## src/rtl/lift_request_scheduler.sv

```systemverilog
// SCAN request scheduler for the lift: syncs buttons/status, latches presses, dispatches one-hot targets.
// Optional LIFT_REQ_RETARGET_EN: retarget to an intermediate pending floor while waiting for the door.
module lift_request_scheduler #(
   parameter int SYNC_STAGES = 2
) (
   input  logic       clk,
   input  logic       rst,
   input  logic [3:0] btn,
   input  logic [1:0] cur_floor,
   input  logic       open_door,
   output logic [3:0] floor_request,
   output logic [3:0] pending,
   output logic       dir_up,
   output logic       busy
);

   typedef enum logic [2:0] {IDLE, SELECT, DISPATCH, WAIT_OPEN, WAIT_CLOSE} state_t;

   logic [SYNC_STAGES-1:0][3:0] btn_sync_q, btn_sync_d;
   logic [SYNC_STAGES-1:0][1:0] cur_sync_q, cur_sync_d;
   logic [SYNC_STAGES-1:0]      door_sync_q, door_sync_d;
   logic [3:0] btn_prev_q, btn_prev_d;
   logic [3:0] pending_q, pending_d;
   logic [3:0] floor_request_q, floor_request_d;
   logic [1:0] target_q, target_d;
   logic       dir_up_q, dir_up_d;
   logic       busy_q, busy_d;
   state_t     state_q, state_d;

   logic [3:0] btn_s, set_mask, clr_mask, drop_mask;
   logic [1:0] cur_s;
   logic       door_s;
   logic [2:0] pick;

   assign btn_s  = btn_sync_q[SYNC_STAGES-1];
   assign cur_s  = cur_sync_q[SYNC_STAGES-1];
   assign door_s = door_sync_q[SYNC_STAGES-1];

   // {found, floor}: nearest pending floor strictly between lo and hi, from the low or high side
   function automatic logic [2:0] lowest_in(input logic [3:0] p, input int lo, input int hi);
      lowest_in = 3'b000;
      for (int i = 3; i >= 0; i--)
         if (i > lo && i < hi && p[i]) lowest_in = {1'b1, 2'(i)};
   endfunction

   function automatic logic [2:0] highest_in(input logic [3:0] p, input int lo, input int hi);
      highest_in = 3'b000;
      for (int i = 0; i <= 3; i++)
         if (i > lo && i < hi && p[i]) highest_in = {1'b1, 2'(i)};
   endfunction

   always_comb begin
      btn_sync_d      = {btn_sync_q[SYNC_STAGES-2:0], btn};
      cur_sync_d      = {cur_sync_q[SYNC_STAGES-2:0], cur_floor};
      door_sync_d     = {door_sync_q[SYNC_STAGES-2:0], open_door};
      btn_prev_d      = btn_s;
      floor_request_d = floor_request_q;
      target_d        = target_q;
      dir_up_d        = dir_up_q;
      state_d         = state_q;
      clr_mask        = 4'b0000;
      pick            = 3'b000;
      // the door is already open here, so a press for this floor is moot
      drop_mask       = (state_q == WAIT_CLOSE) ? (4'b0001 << cur_s) : 4'b0000;
      set_mask        = btn_s & ~btn_prev_q & ~drop_mask;

      case (state_q)
         IDLE: if (pending_q != 4'b0000) state_d = SELECT;
         SELECT: begin
            state_d = DISPATCH;
            if (pending_q[cur_s]) begin
               target_d = cur_s;
            end else if (dir_up_q) begin
               pick = lowest_in(pending_q, int'(cur_s), 4);
               if (!pick[2]) begin
                  dir_up_d = 1'b0;
                  pick     = highest_in(pending_q, -1, int'(cur_s));
               end
               target_d = pick[1:0];
            end else begin
               pick = highest_in(pending_q, -1, int'(cur_s));
               if (!pick[2]) begin
                  dir_up_d = 1'b1;
                  pick     = lowest_in(pending_q, int'(cur_s), 4);
               end
               target_d = pick[1:0];
            end
         end
         DISPATCH: begin
            floor_request_d = 4'b0001 << target_q;
            state_d         = WAIT_OPEN;
         end
         WAIT_OPEN: begin
            if (door_s && cur_s == target_q) begin
               clr_mask        = 4'b0001 << target_q;
               floor_request_d = 4'b0000;
               state_d         = WAIT_CLOSE;
            end
`ifdef LIFT_REQ_RETARGET_EN
            else begin
               if (target_q > cur_s)
                  pick = lowest_in(pending_q, int'(cur_s), int'(target_q));
               else if (target_q < cur_s)
                  pick = highest_in(pending_q, int'(target_q), int'(cur_s));
               if (pick[2]) begin
                  target_d        = pick[1:0];
                  floor_request_d = 4'b0001 << pick[1:0];
               end
            end
`endif
         end
         WAIT_CLOSE: begin
            floor_request_d = 4'b0000;
            if (!door_s) state_d = IDLE;
         end
         default: state_d = IDLE;
      endcase

      pending_d = (pending_q | set_mask) & ~clr_mask;
      busy_d    = (state_d != IDLE);
   end

   always_ff @(posedge clk or posedge rst) begin
      if (rst) begin
         btn_sync_q      <= '0;
         cur_sync_q      <= '0;
         door_sync_q     <= '0;
         btn_prev_q      <= 4'b0000;
         pending_q       <= 4'b0000;
         floor_request_q <= 4'b0000;
         target_q        <= 2'd0;
         dir_up_q        <= 1'b1;
         busy_q          <= 1'b0;
         state_q         <= IDLE;
      end else begin
         btn_sync_q      <= btn_sync_d;
         cur_sync_q      <= cur_sync_d;
         door_sync_q     <= door_sync_d;
         btn_prev_q      <= btn_prev_d;
         pending_q       <= pending_d;
         floor_request_q <= floor_request_d;
         target_q        <= target_d;
         dir_up_q        <= dir_up_d;
         busy_q          <= busy_d;
         state_q         <= state_d;
      end
   end

   assign floor_request = floor_request_q;
   assign pending       = pending_q;
   assign dir_up        = dir_up_q;
   assign busy          = busy_q;

endmodule

```

## config.mk

```make
export PLATFORM = ihp-sg13g2
export DESIGN_NAME = lift_request_scheduler
export DESIGN_NICKNAME = d
export VERILOG_FILES = /design/src/rtl/lift_request_scheduler.sv
export SDC_FILE = /design/constraint.sdc
export NUM_CORES = 1
export LEC_CHECK = 0
export BUFFER_PORTS_ARGS = -buffer_cell sg13g2_buf_2
export CAP_MARGIN = 20
export CORE_MARGIN = 20
export CORE_UTILIZATION = 55
export DETAILED_ROUTE_END_ITERATION = 10
export PLACE_DENSITY = 0.78
export SLEW_MARGIN = 30
export SYNTH_ARGS = -nofsm -noshare
export SYNTH_HDL_FRONTEND = slang
export SYNTH_SLANG_ARGS = --single-unit
```

## constraint.sdc

```tcl
create_clock -name clk -period 1.4 [get_ports clk]
set_clock_uncertainty 0.1 [all_clocks]
set_input_delay 0.07 -clock clk [delete_from_list [all_inputs] [get_ports clk]]
set_output_delay 0.07 -clock clk [all_outputs]
set_load 0.01 [all_outputs]
```

==> results of run 1 <==
[worst max-delay path, stage by stage (launching register included)]
cell and delay, ns:
dfrbpq_1 0.25, xnor2_1 0.13, and3_1 0.16, nand3_1 0.15
nor2_2 0.12, a22oi_1 0.09
[synth_stat cells]
library cell and n:
a21o_1 2, a21oi_1 10, a221oi_1 1, a22oi_1 6, and2_1 4, and3_1 2
buf_1 1, buf_4 2, buf_8 4, dfrbpq_1 33, inv_1 13, mux4_1 1
nand2_1 7, nand2b_1 2, nand3_1 8, nand3b_1 1, nor2_1 9, nor2_2 1
nor2b_1 8, nor3_1 1, o21ai_1 21, or2_1 2, or3_1 1, xnor2_1 3
[sequential cells by signal (all words and copies together), names as in the netlist]
| register | count |
|---|---|
| btn_prev_d | 4 |
| btn_prev_q | 4 |
| btn_sync_d | 4 |
| busy | 1 |
| cur_s | 2 |
| cur_sync_d | 2 |
| dir_up | 1 |
| door_sync_q | 2 |
| floor_request | 4 |
| pending | 4 |
| state_q | 3 |
| target_q | 2 |
[stage by stage]
stage | power (uW) | area, um2 | utilization (%) | instances | hold slack (ns)
after floorplan | 1980 | 2690 | - | 143 | 0.00223
after global placement | 2100 | 2840 | 63.5 | 170 | 0.0612
after detailed placement | 2130 | 2840 | 63.5 | 170 | 0.0610
after CTS | 2620 | 3120 | 69.9 | 193 | 0.0930
after global routing | 2730 | 3120 | 69.9 | 193 | 0.0933
final | 2600 | 3120 | 69.9 | 193 | 0.0954
[layer usage]
layer / GRT usage, % / vias to the layer above / part of all wire, %
Metal3: 7.80 / 36 / 42
Metal2: 14.2 / 520 / 54
Metal4: 0.118 / 0 / 3.7
Metal1: - / 603 / -
Metal5: 0 / - / 0
[power groups by stage]
| stage | registers [uW] | logic [uW] | clock network (uW) |
|---|---|---|---|
| 6_report | 1600 | 525 | 476 |
| 4_1_cts | 1600 | 531 | 486 |
| 3_3_place_gp | 1600 | 498 | 0 |
| 2_1_floorplan | 1590 | 384 | 0 |
| 3_5_place_dp | 1610 | 513 | 0 |
| 5_1_grt | 1620 | 583 | 531 |
[repair_timing]
action	CTS	global route
hold buffers	7	0
endpoints found under the hold margin	7	0
endpoints found under the setup margin	0	0
[worst min path at each step]
stage,startpoint,endpoint,slack [ns],depth (start not counted)
3_3_place_gp,cur_floor[0],cur_sync_d[2]$_DFF_PP0_,0.06,1
6_report,rst,floor_request[1]$_DFFE_PP0P_,0.1,2
2_1_floorplan,btn[0],btn_sync_d[4]$_DFF_PP0_,0.002,0
5_1_grt,rst,floor_request[1]$_DFFE_PP0P_,0.09,2
3_5_place_dp,open_door,door_sync_q[0]$_DFF_PP0_,0.06,1
4_1_cts,rst,floor_request[1]$_DFFE_PP0P_,0.09,2
[cells by family (layout without fill, tap and decap cells)]
group / Yosys count / in the layout / share of synthesized area [%]
AND/OR/NAND/NOR: 46 / 46 / 15.0
AO/OA/AOI/OAI: 40 / 40 / 14.4
flip-flops: 33 / 33 / 60.1
buffers and inverters: 20 / 70 / 7.49
XOR/XNOR: 3 / 3 / 1.62
multiplexers: 1 / 1 / 1.42
[cell type report]
| cell class | count | share of cell area (%) |
|---|---|---|
| timing repair buffer | 41 | 12.7 |
| sequential | 33 | 51.7 |
| clock inverter | 7 | 1.22 |
| clock buffer | 9 | 4.18 |
| multi-input combinational | 90 | 27.9 |
| inverter | 13 | 2.26 |
==> results by group, run 1 <==
Layout
  • Layout cell share with drive strength beyond 1: 15.0%
  • Nets: 197
  • Layout area overhead: 16.1%
  • Commonest non-fill, non-tap cell in the layout: dfrbpq_1
  • Most frequent cells in the layout: dfrbpq_1, o21ai_1, inv_1
  • Ant. Diodes: 0
  • Multi-input gate area: 873 um2
  • Fill cell count: 207
  • Sequential Area: 1620 um2

STA
  • Crit path time final: 1.13 ns
  • Max-fanout violation count: 0
  • Final hold viol count: 0
  • Tcrit/Tclk final: 80.8%
  • RSZ-0062 raised after global routing: no
  • Worst Slack Setup Final: 0.268 ns
  • Fin Setup TNS: 0 ns
  • Rel. slew slack: 91.2%
  • Slew Limit Fails: 0
  • Final Setup Violations: 0
  • Fmax: 884 MHz
  • Tightest Pin Transition: 0.222 ns

Run
  • Max-cap viol count: 0

Power
  • P_leak: 0.104 uW
  • P_int: 1970 uW
  • Psw: 632 uW
  • Comb power frac: 20.2%
  • Worst IR Drop VDD: 6.00 mV
  • Seq pwr share: 61.5%
  • Clk pwr share: 18.3%
  • Switching share of power: 24.3%
  • Pwr Density: 832 nW/um2

Placement
  • Pre-CTS setup slack: 0.256 ns
  • Final HPWL from detailed placement: 3.18 mm
  • Buffers on Ports: 18
  • Placer's final routability congestion estimate: 0.488

Routing
  • DR vias/cell: 6.01
  • Routed length per instance: 22.6 um
  • Metal3 wire len: 1.84 mm
  • Drt pass-1 iters: 4
  • WL Metal4: 163 um
  • 1st-iter DRT viols: 102
  • DRC: 0
  • Vias: 1159
  • Final WL: 4.35 mm
  • WL Metal2: 2.35 mm
  • Remaining antenna violation count: 0

Global routing
  • Vias in the first global route: 1162
  • Global-route usage over all layers: 5.31%
  • Largest net degree at the start of global routing: 9
  • Remaining Overflow, GRT: 0
  • Initial antenna violation count: 0
  • First-pass GRT wire length: 7.07 mm

Die
  • Initial Util: 60.2%
  • Core area: 4470 um2
  • Chip width: 110 um
  • Die height: 110 um
  • Die area: 12100 um2
  • I/O pin total: 19
  • Tap Cells: 0
  • # rows: 17

Worst setup path
  • CP Launch Type: register
  • Worst Setup EP: pending[1]$_DFF_PP0_
  • Worst Path Max Fanout: 6
  • R2R depth: 5
  • Crit. Startpoint: target_q[0]$_DFFE_PP0P_
  • Critical Path RT: 1.39 ns
  • Crit path DAT: 1.12 ns
  • Flop-to-flop setup slack: 0.27 ns
  • CP endpoint kind: register
  • Reg-to-reg startpoint: target_q[0]$_DFFE_PP0P_
  • Critical path class: reg -> reg
  • Reg2reg end: pending[1]$_DFF_PP0_

Run status
  • Outcome: complete, no violations

Yosys
  • YS warnings: 1
  • Cells after Synth: 143
  • Share of the synthesized area in the top cell type: 60.1%
  • #FFs+latches synth: 33
  • Mapped cell area: 2690 um2
  • Top cells by area, synth: dfrbpq_1, o21ai_1, buf_8, a21oi_1, nand3_1
  • Syn Nets: 152
  • Count of different cell masters after synthesis: 24
  • Post-synth top area cell: dfrbpq_1
  • Seq/Total Area, Yosys: 60.1%
  • Mean area per synthesized cell: 18.8 um2

Min path
  • Hold WC Path Type: in -> async

Clock network
  • Setup Fix Bufs, Post-CTS: 0
  • TritonCTS buffer count: 9
  • Worst skew pair latency: 0.21 ns
  • Clock root cell: buf_4
  • CTS Buffer Depth: 2
  • Clock Pin Slew Worst Setup and Hold Paths: 0.04 ns
  • Clock Sinks: 33
  • # H-tree levels: 3
  • Post_cts resized: 0
  • CTS tree: done
No activity file was read; power rests on OpenSTA's default activity.
==> run 2: changes to the inputs <==
==> constraint.sdc (replaced) <==
create_clock -name clk -period 1.15 [get_ports clk]
set_clock_uncertainty 0.1 [all_clocks]
set_input_delay 0.0575 -clock clk [delete_from_list [all_inputs] [get_ports clk]]
set_output_delay 0.0575 -clock clk [all_outputs]
set_load 0.01 [all_outputs]
==> run 2 against run 1 <==
  * Critical path depth stayed put
  * Maximum frequency rose by 5.9%
  * Combinational power grew 24%
  * Setup slack worse by 0.19 ns
  * Routed wire length is 2.2% lower
  * Utilization is 0.81 points higher
  * Non-clock buffer count rose by 4
  * Sequential power increased by 22%
  * Die area is the same
  * Flip-flop and latch count did not move
  * Design area increased by 1.2%
  * Critical path type unchanged
  * Largest power group unchanged
==> results by group, run 2 (synthesized netlist as in run 1, its figures left out) <==
Run status
  • Outcome: complete, no violations

STA
  • Tightest Pin Transition: 0.187 ns
  • Worst Slack Setup Final: 0.0811 ns
  • Slew Limit Fails: 0
  • Tcrit/Tclk final: 92.9%
  • Fmax: 936 MHz
  • Final Setup Violations: 0
  • Max-fanout violation count: 0
  • WHS: 0.0673 ns
  • Crit path time final: 1.07 ns
  • RSZ-0062 raised after global routing: no
  • Rel. slew slack: 92.5%
  • Final hold viol count: 0
  • Fin Setup TNS: 0 ns

Clock network
  • Clock root cell: buf_4
  • CTS Buffer Depth: 2
  • Worst skew pair latency: 0.21 ns
  • Clock Sinks: 33
  • # H-tree levels: 3
  • CTS tree: done
  • Setup Fix Bufs, Post-CTS: 0
  • TritonCTS buffer count: 9
  • Clock Pin Slew Worst Setup and Hold Paths: 0.04 ns

Worst setup path
  • CP endpoint kind: register
  • Crit path DAT: 1.06 ns
  • Worst Path Max Fanout: 8
  • CP Launch Type: register
  • Critical Path RT: 1.14 ns
  • Critical path class: reg -> reg

Die
  • Initial Util: 60.2%
  • Core area: 4470 um2
  • Die area: 12100 um2
  • Chip width: 110 um
  • Die height: 110 um
  • I/O pin total: 19
  • Tap Cells: 0
  • # rows: 17

Global routing
  • Remaining Overflow, GRT: 0
  • Global-route usage over all layers: 5.21%
  • Initial antenna violation count: 0
  • Largest net degree at the start of global routing: 9
  • Vias in the first global route: 1142
  • First-pass GRT wire length: 7.00 mm

Routing
  • Remaining antenna violation count: 0
  • 1st-iter DRT viols: 59
  • DRC: 0
  • Routed length per instance: 21.6 um
  • Vias: 1175
  • Final WL: 4.26 mm
  • DR vias/cell: 5.96
  • Drt pass-1 iters: 4

Placement
  • Pre-CTS setup slack: 0.0457 ns
  • Final HPWL from detailed placement: 3.14 mm
  • Placer's final routability congestion estimate: 0.503
  • Buffers on Ports: 18

Power
  • Pwr Density: 1010 nW/um2
  • Worst IR Drop VDD: 8.18 mV
  • P_leak: 0.102 uW

Min path
  • Hold WC Path Type: in -> async

Layout
  • Ant. Diodes: 0
  • Commonest non-fill, non-tap cell in the layout: dfrbpq_1
  • Layout area overhead: 17.5%
  • Most frequent cells in the layout: dfrbpq_1, o21ai_1, inv_1, buf_2, buf_1
  • Nets: 201
  • Layout cell share with drive strength beyond 1: 16.8%

Run
  • Max-cap viol count: 0
run 2: path summary, 6_finish.rpt:
| kind | from | end | slack (ns) | cells past startpoint |
|---|---|---|---|---|
| max in group asynchronous | rst | btn_prev_d[2]$_DFF_PP0_ | 0.63 | 3 |
| hold reg to reg | cur_sync_d[2]$_DFF_PP0_ | cur_s[0]$_DFF_PP0_ | 0.10 | 0 |
| min in group clk | cur_sync_d[2]$_DFF_PP0_ | cur_s[0]$_DFF_PP0_ | 0.10 | 0 |
| hold / removal | rst | btn_prev_q[3]$_DFF_PP0_ | 0.07 | 2 |
| setup / recovery | cur_s[1]$_DFF_PP0_ | dir_up$_DFFE_PP1P_ | 0.08 | 5 |
| setup reg to reg | cur_s[1]$_DFF_PP0_ | dir_up$_DFFE_PP1P_ | 0.08 | 5 |
run 2: cell type report:
class / count / area (um2)
flip-flops and latches: 33 / 1620
fillers: 203 / 1310
multi-input cells: 90 / 873
repair buffers: 45 / 426
clock buffers: 9 / 131
inverters: 13 / 70.8
clock inverters: 7 / 38.1
run 2: power breakdown:
group          total (uW)  switching [uW]  internal (uW)
registers            1950             139           1810
logic                 652             352            301
clock network         581             276            305
run 2: through the flow:
step,instance area [um2],std cells,power (uW),utilization (%)
global placement,2870,174,2570,64.2
floorplan,2690,143,2410,-
finish,3160,197,3180,70.7
CTS,3150,197,3190,70.5
detailed placement,2870,174,2600,64.2
global route,3160,197,3340,70.7
run 2: repair_timing:
action,in CTS,in global routing
gates resized for setup,0,4
endpoints found under the hold margin,7,0
endpoints found under the setup margin,0,7
hold buffers,7,0
run 2: worst max-delay path, cell delays in order (launching register included):
cell	delay, ns
dfrbpq_2	0.23
buf_1	0.17
mux4_1	0.16
or2_1	0.11
or2_1	0.11
o21ai_1	0.07
run 2: metal layers:
layer   up-vias  routed length (um)  track usage, %
Metal1      613                   -               -
Metal2      512                2340            14.3
Metal3       48                1690            7.42
Metal4        2                 232               0
Metal5        -                   0               0
==> run 3: changes to the inputs <==
--- a/config.mk
+++ b/config.mk
@@ -8,9 +8,9 @@
 export BUFFER_PORTS_ARGS = -buffer_cell sg13g2_buf_2
 export CAP_MARGIN = 20
 export CORE_MARGIN = 20
-export CORE_UTILIZATION = 55
+export CORE_UTILIZATION = 56
 export DETAILED_ROUTE_END_ITERATION = 10
-export PLACE_DENSITY = 0.78
+export PLACE_DENSITY = 0.79
 export SLEW_MARGIN = 30
 export SYNTH_ARGS = -nofsm -noshare
 export SYNTH_HDL_FRONTEND = slang
==> run 3 against run 2 <==
  * Flip-flop and latch count is the same
  * Final cell count is the same
  * Combinational power grew 5.4%
  * Non-clock buffer count is the same
  * Design area shrank 1.3%
  * Sequential power is essentially flat
  * Sequential share of layout area grew 0.54 points
  * Clock power shrank 26%
  * Via count shrank 1.0%
  * Utilization shrank 0.41 points
  * Worst hold slack lost 0.037 ns
==> results by group, run 3 (synthesized netlist as in run 1, its figures left out) <==
Run status
  • Outcome: complete, no violations

Clock network
  • # H-tree levels: 3
  • TritonCTS buffer count: 9
  • CTS tree: done
  • Clock Sinks: 33
  • Clock Pin Slew Worst Setup and Hold Paths: 0.06 ns
  • CTS Buffer Depth: 2
  • Clock root cell: buf_2
  • Worst skew pair latency: 0.23 ns

STA
  • Max-fanout violation count: 0
  • Fin Setup TNS: 0 ns
  • Tcrit/Tclk final: 97.2%
  • Crit path time final: 1.12 ns
  • Final Setup Violations: 0
  • Rel. slew slack: 89.7%
  • Fmax: 895 MHz
  • Slew Limit Fails: 0
  • Final hold viol count: 0
  • Tightest Pin Transition: 0.259 ns
  • RSZ-0062 raised after global routing: yes

Die
  • Die area: 11900 um2
  • # rows: 17
  • Core area: 4440 um2
  • Die height: 109 um
  • I/O pin total: 19
  • Chip width: 109 um
  • Initial Util: 60.6%
  • Tap Cells: 0

Worst setup path
  • Slowest CP cell: dfrbpq_2
  • CP Launch Type: register
  • Flop-to-flop setup slack: 0.03 ns
  • Reg2reg end: pending[1]$_DFF_PP0_
  • WP depth: 5
  • Worst Setup EP: pending[1]$_DFF_PP0_
  • Reg-to-reg startpoint: cur_s[0]$_DFF_PP0_
  • Worst Path Buf+Inv: 0
  • Crit path DAT: 1.12 ns
  • Worst Path Max Fanout: 5
  • Worst path cell trace: xnor2_1 -> and3_1 -> nand3_1 -> nor2_2 -> a22oi_1
  • CP endpoint kind: register
  • Critical path class: reg -> reg
  • Critical Path RT: 1.15 ns
  • CP max stage delay: 0.24 ns
  • Largest delay share family, worst path: simple AND/OR/NAND/NOR gates
  • R2R depth: 5
  • Crit. Startpoint: cur_s[0]$_DFF_PP0_

Layout
  • Commonest non-fill, non-tap cell in the layout: dfrbpq_1
  • Layout area overhead: 16.0%
  • Nets: 201
  • Layout cell share with drive strength beyond 1: 17.8%
  • Fin cells: 197
  • Most frequent cells in the layout: dfrbpq_1, buf_2, o21ai_1
  • Ant. Diodes: 0

Global routing
  • First-pass GRT wire length: 7.26 mm
  • Global-route usage over all layers: 5.51%
  • Vias in the first global route: 1166
  • Initial antenna violation count: 0
  • Remaining Overflow, GRT: 0
  • Largest net degree at the start of global routing: 9

Power
  • Worst IR Drop VDD: 9.05 mV
  • P_leak: 0.102 uW
  • Total power: 3040 uW
  • Pwr Density: 974 nW/um2

Routing
  • DRC: 0
  • Final WL: 4.49 mm
  • Vias: 1163
  • Drt pass-1 iters: 4
  • Remaining antenna violation count: 0
  • Routed length per instance: 22.8 um
  • DR vias/cell: 5.90
  • 1st-iter DRT viols: 105

Placement
  • Placer's final routability congestion estimate: 0.497
  • Placed cell count: 174
  • Final HPWL from detailed placement: 3.38 mm
  • Buffers on Ports: 18

Run
  • Max-cap viol count: 0

Min path
  • Hold WC Path Type: in -> async
[run 3: routing by layer]
metal   vias up  GRT usage [%]  routed length, um
Metal1      616              -                  -
Metal2      509           15.6               2550
Metal3       38           7.48               1750
Metal4        0              0                179
Metal5        -              0                  0
[run 3: worst min-delay path by stage]
stage                                        end  slack, ns  cells past startpoint
global placement         btn_sync_d[4]$_DFF_PP0_       0.05                      1
detailed placement       btn_sync_d[6]$_DFF_PP0_       0.05                      1
global route        floor_request[1]$_DFFE_PP0P_       0.01                      2
CTS                 floor_request[1]$_DFFE_PP0P_       0.03                      2
finish              floor_request[0]$_DFFE_PP0P_       0.03                      2
floorplan                btn_sync_d[4]$_DFF_PP0_      -0.01                      0
[run 3: worst reg2reg max path, stage delays in order (launching register included)]
cell and delay (ns):
dfrbpq_2 0.24, xnor2_1 0.11, and3_1 0.15, nand3_1 0.17
nor2_2 0.14, a22oi_1 0.08
[run 3: repair_timing]
| action | CTS | global route |
|---|---|---|
| cloned | 0 | 0 |
| pin swaps | 0 | 3 |
| gates resized for setup | 2 | 3 |
| setup endpoints to repair | 2 | 8 |
| hold buffers | 7 | 0 |
| setup buffers | 0 | 0 |
| hold endpoints to repair | 7 | 0 |
[run 3: cell type report]
cell class / instances / area (um2)
clock inverters: 7 / 38.1
fillers: 206 / 1320
multi-input cells: 90 / 882
flip-flops and latches: 33 / 1620
repair buffers: 45 / 430
inverters: 13 / 70.8
clock buffers: 9 / 81.6
[run 3: power breakdown]
part | switching, uW | internal, uW
sequential | 125 | 1800
combinational | 380 | 307
clock | 259 | 172
total | 764 | 2280
[run 3: stage by stage]
| stage | hold slack, ns | utilization (%) | area [um2] | setup slack [ns] |
|---|---|---|---|---|
| global route | 0.0131 | 70.3 | 3120 | -0.0258 |
| global placement | 0.0487 | 64.7 | 2870 | 0.0664 |
| detailed placement | 0.0486 | 64.7 | 2870 | 0.0152 |
| floorplan | -0.0103 | - | 2690 | 0.167 |
| CTS | 0.0278 | 70.0 | 3110 | 0.0175 |
| finish | 0.0306 | 70.3 | 3120 | 0.0327 |
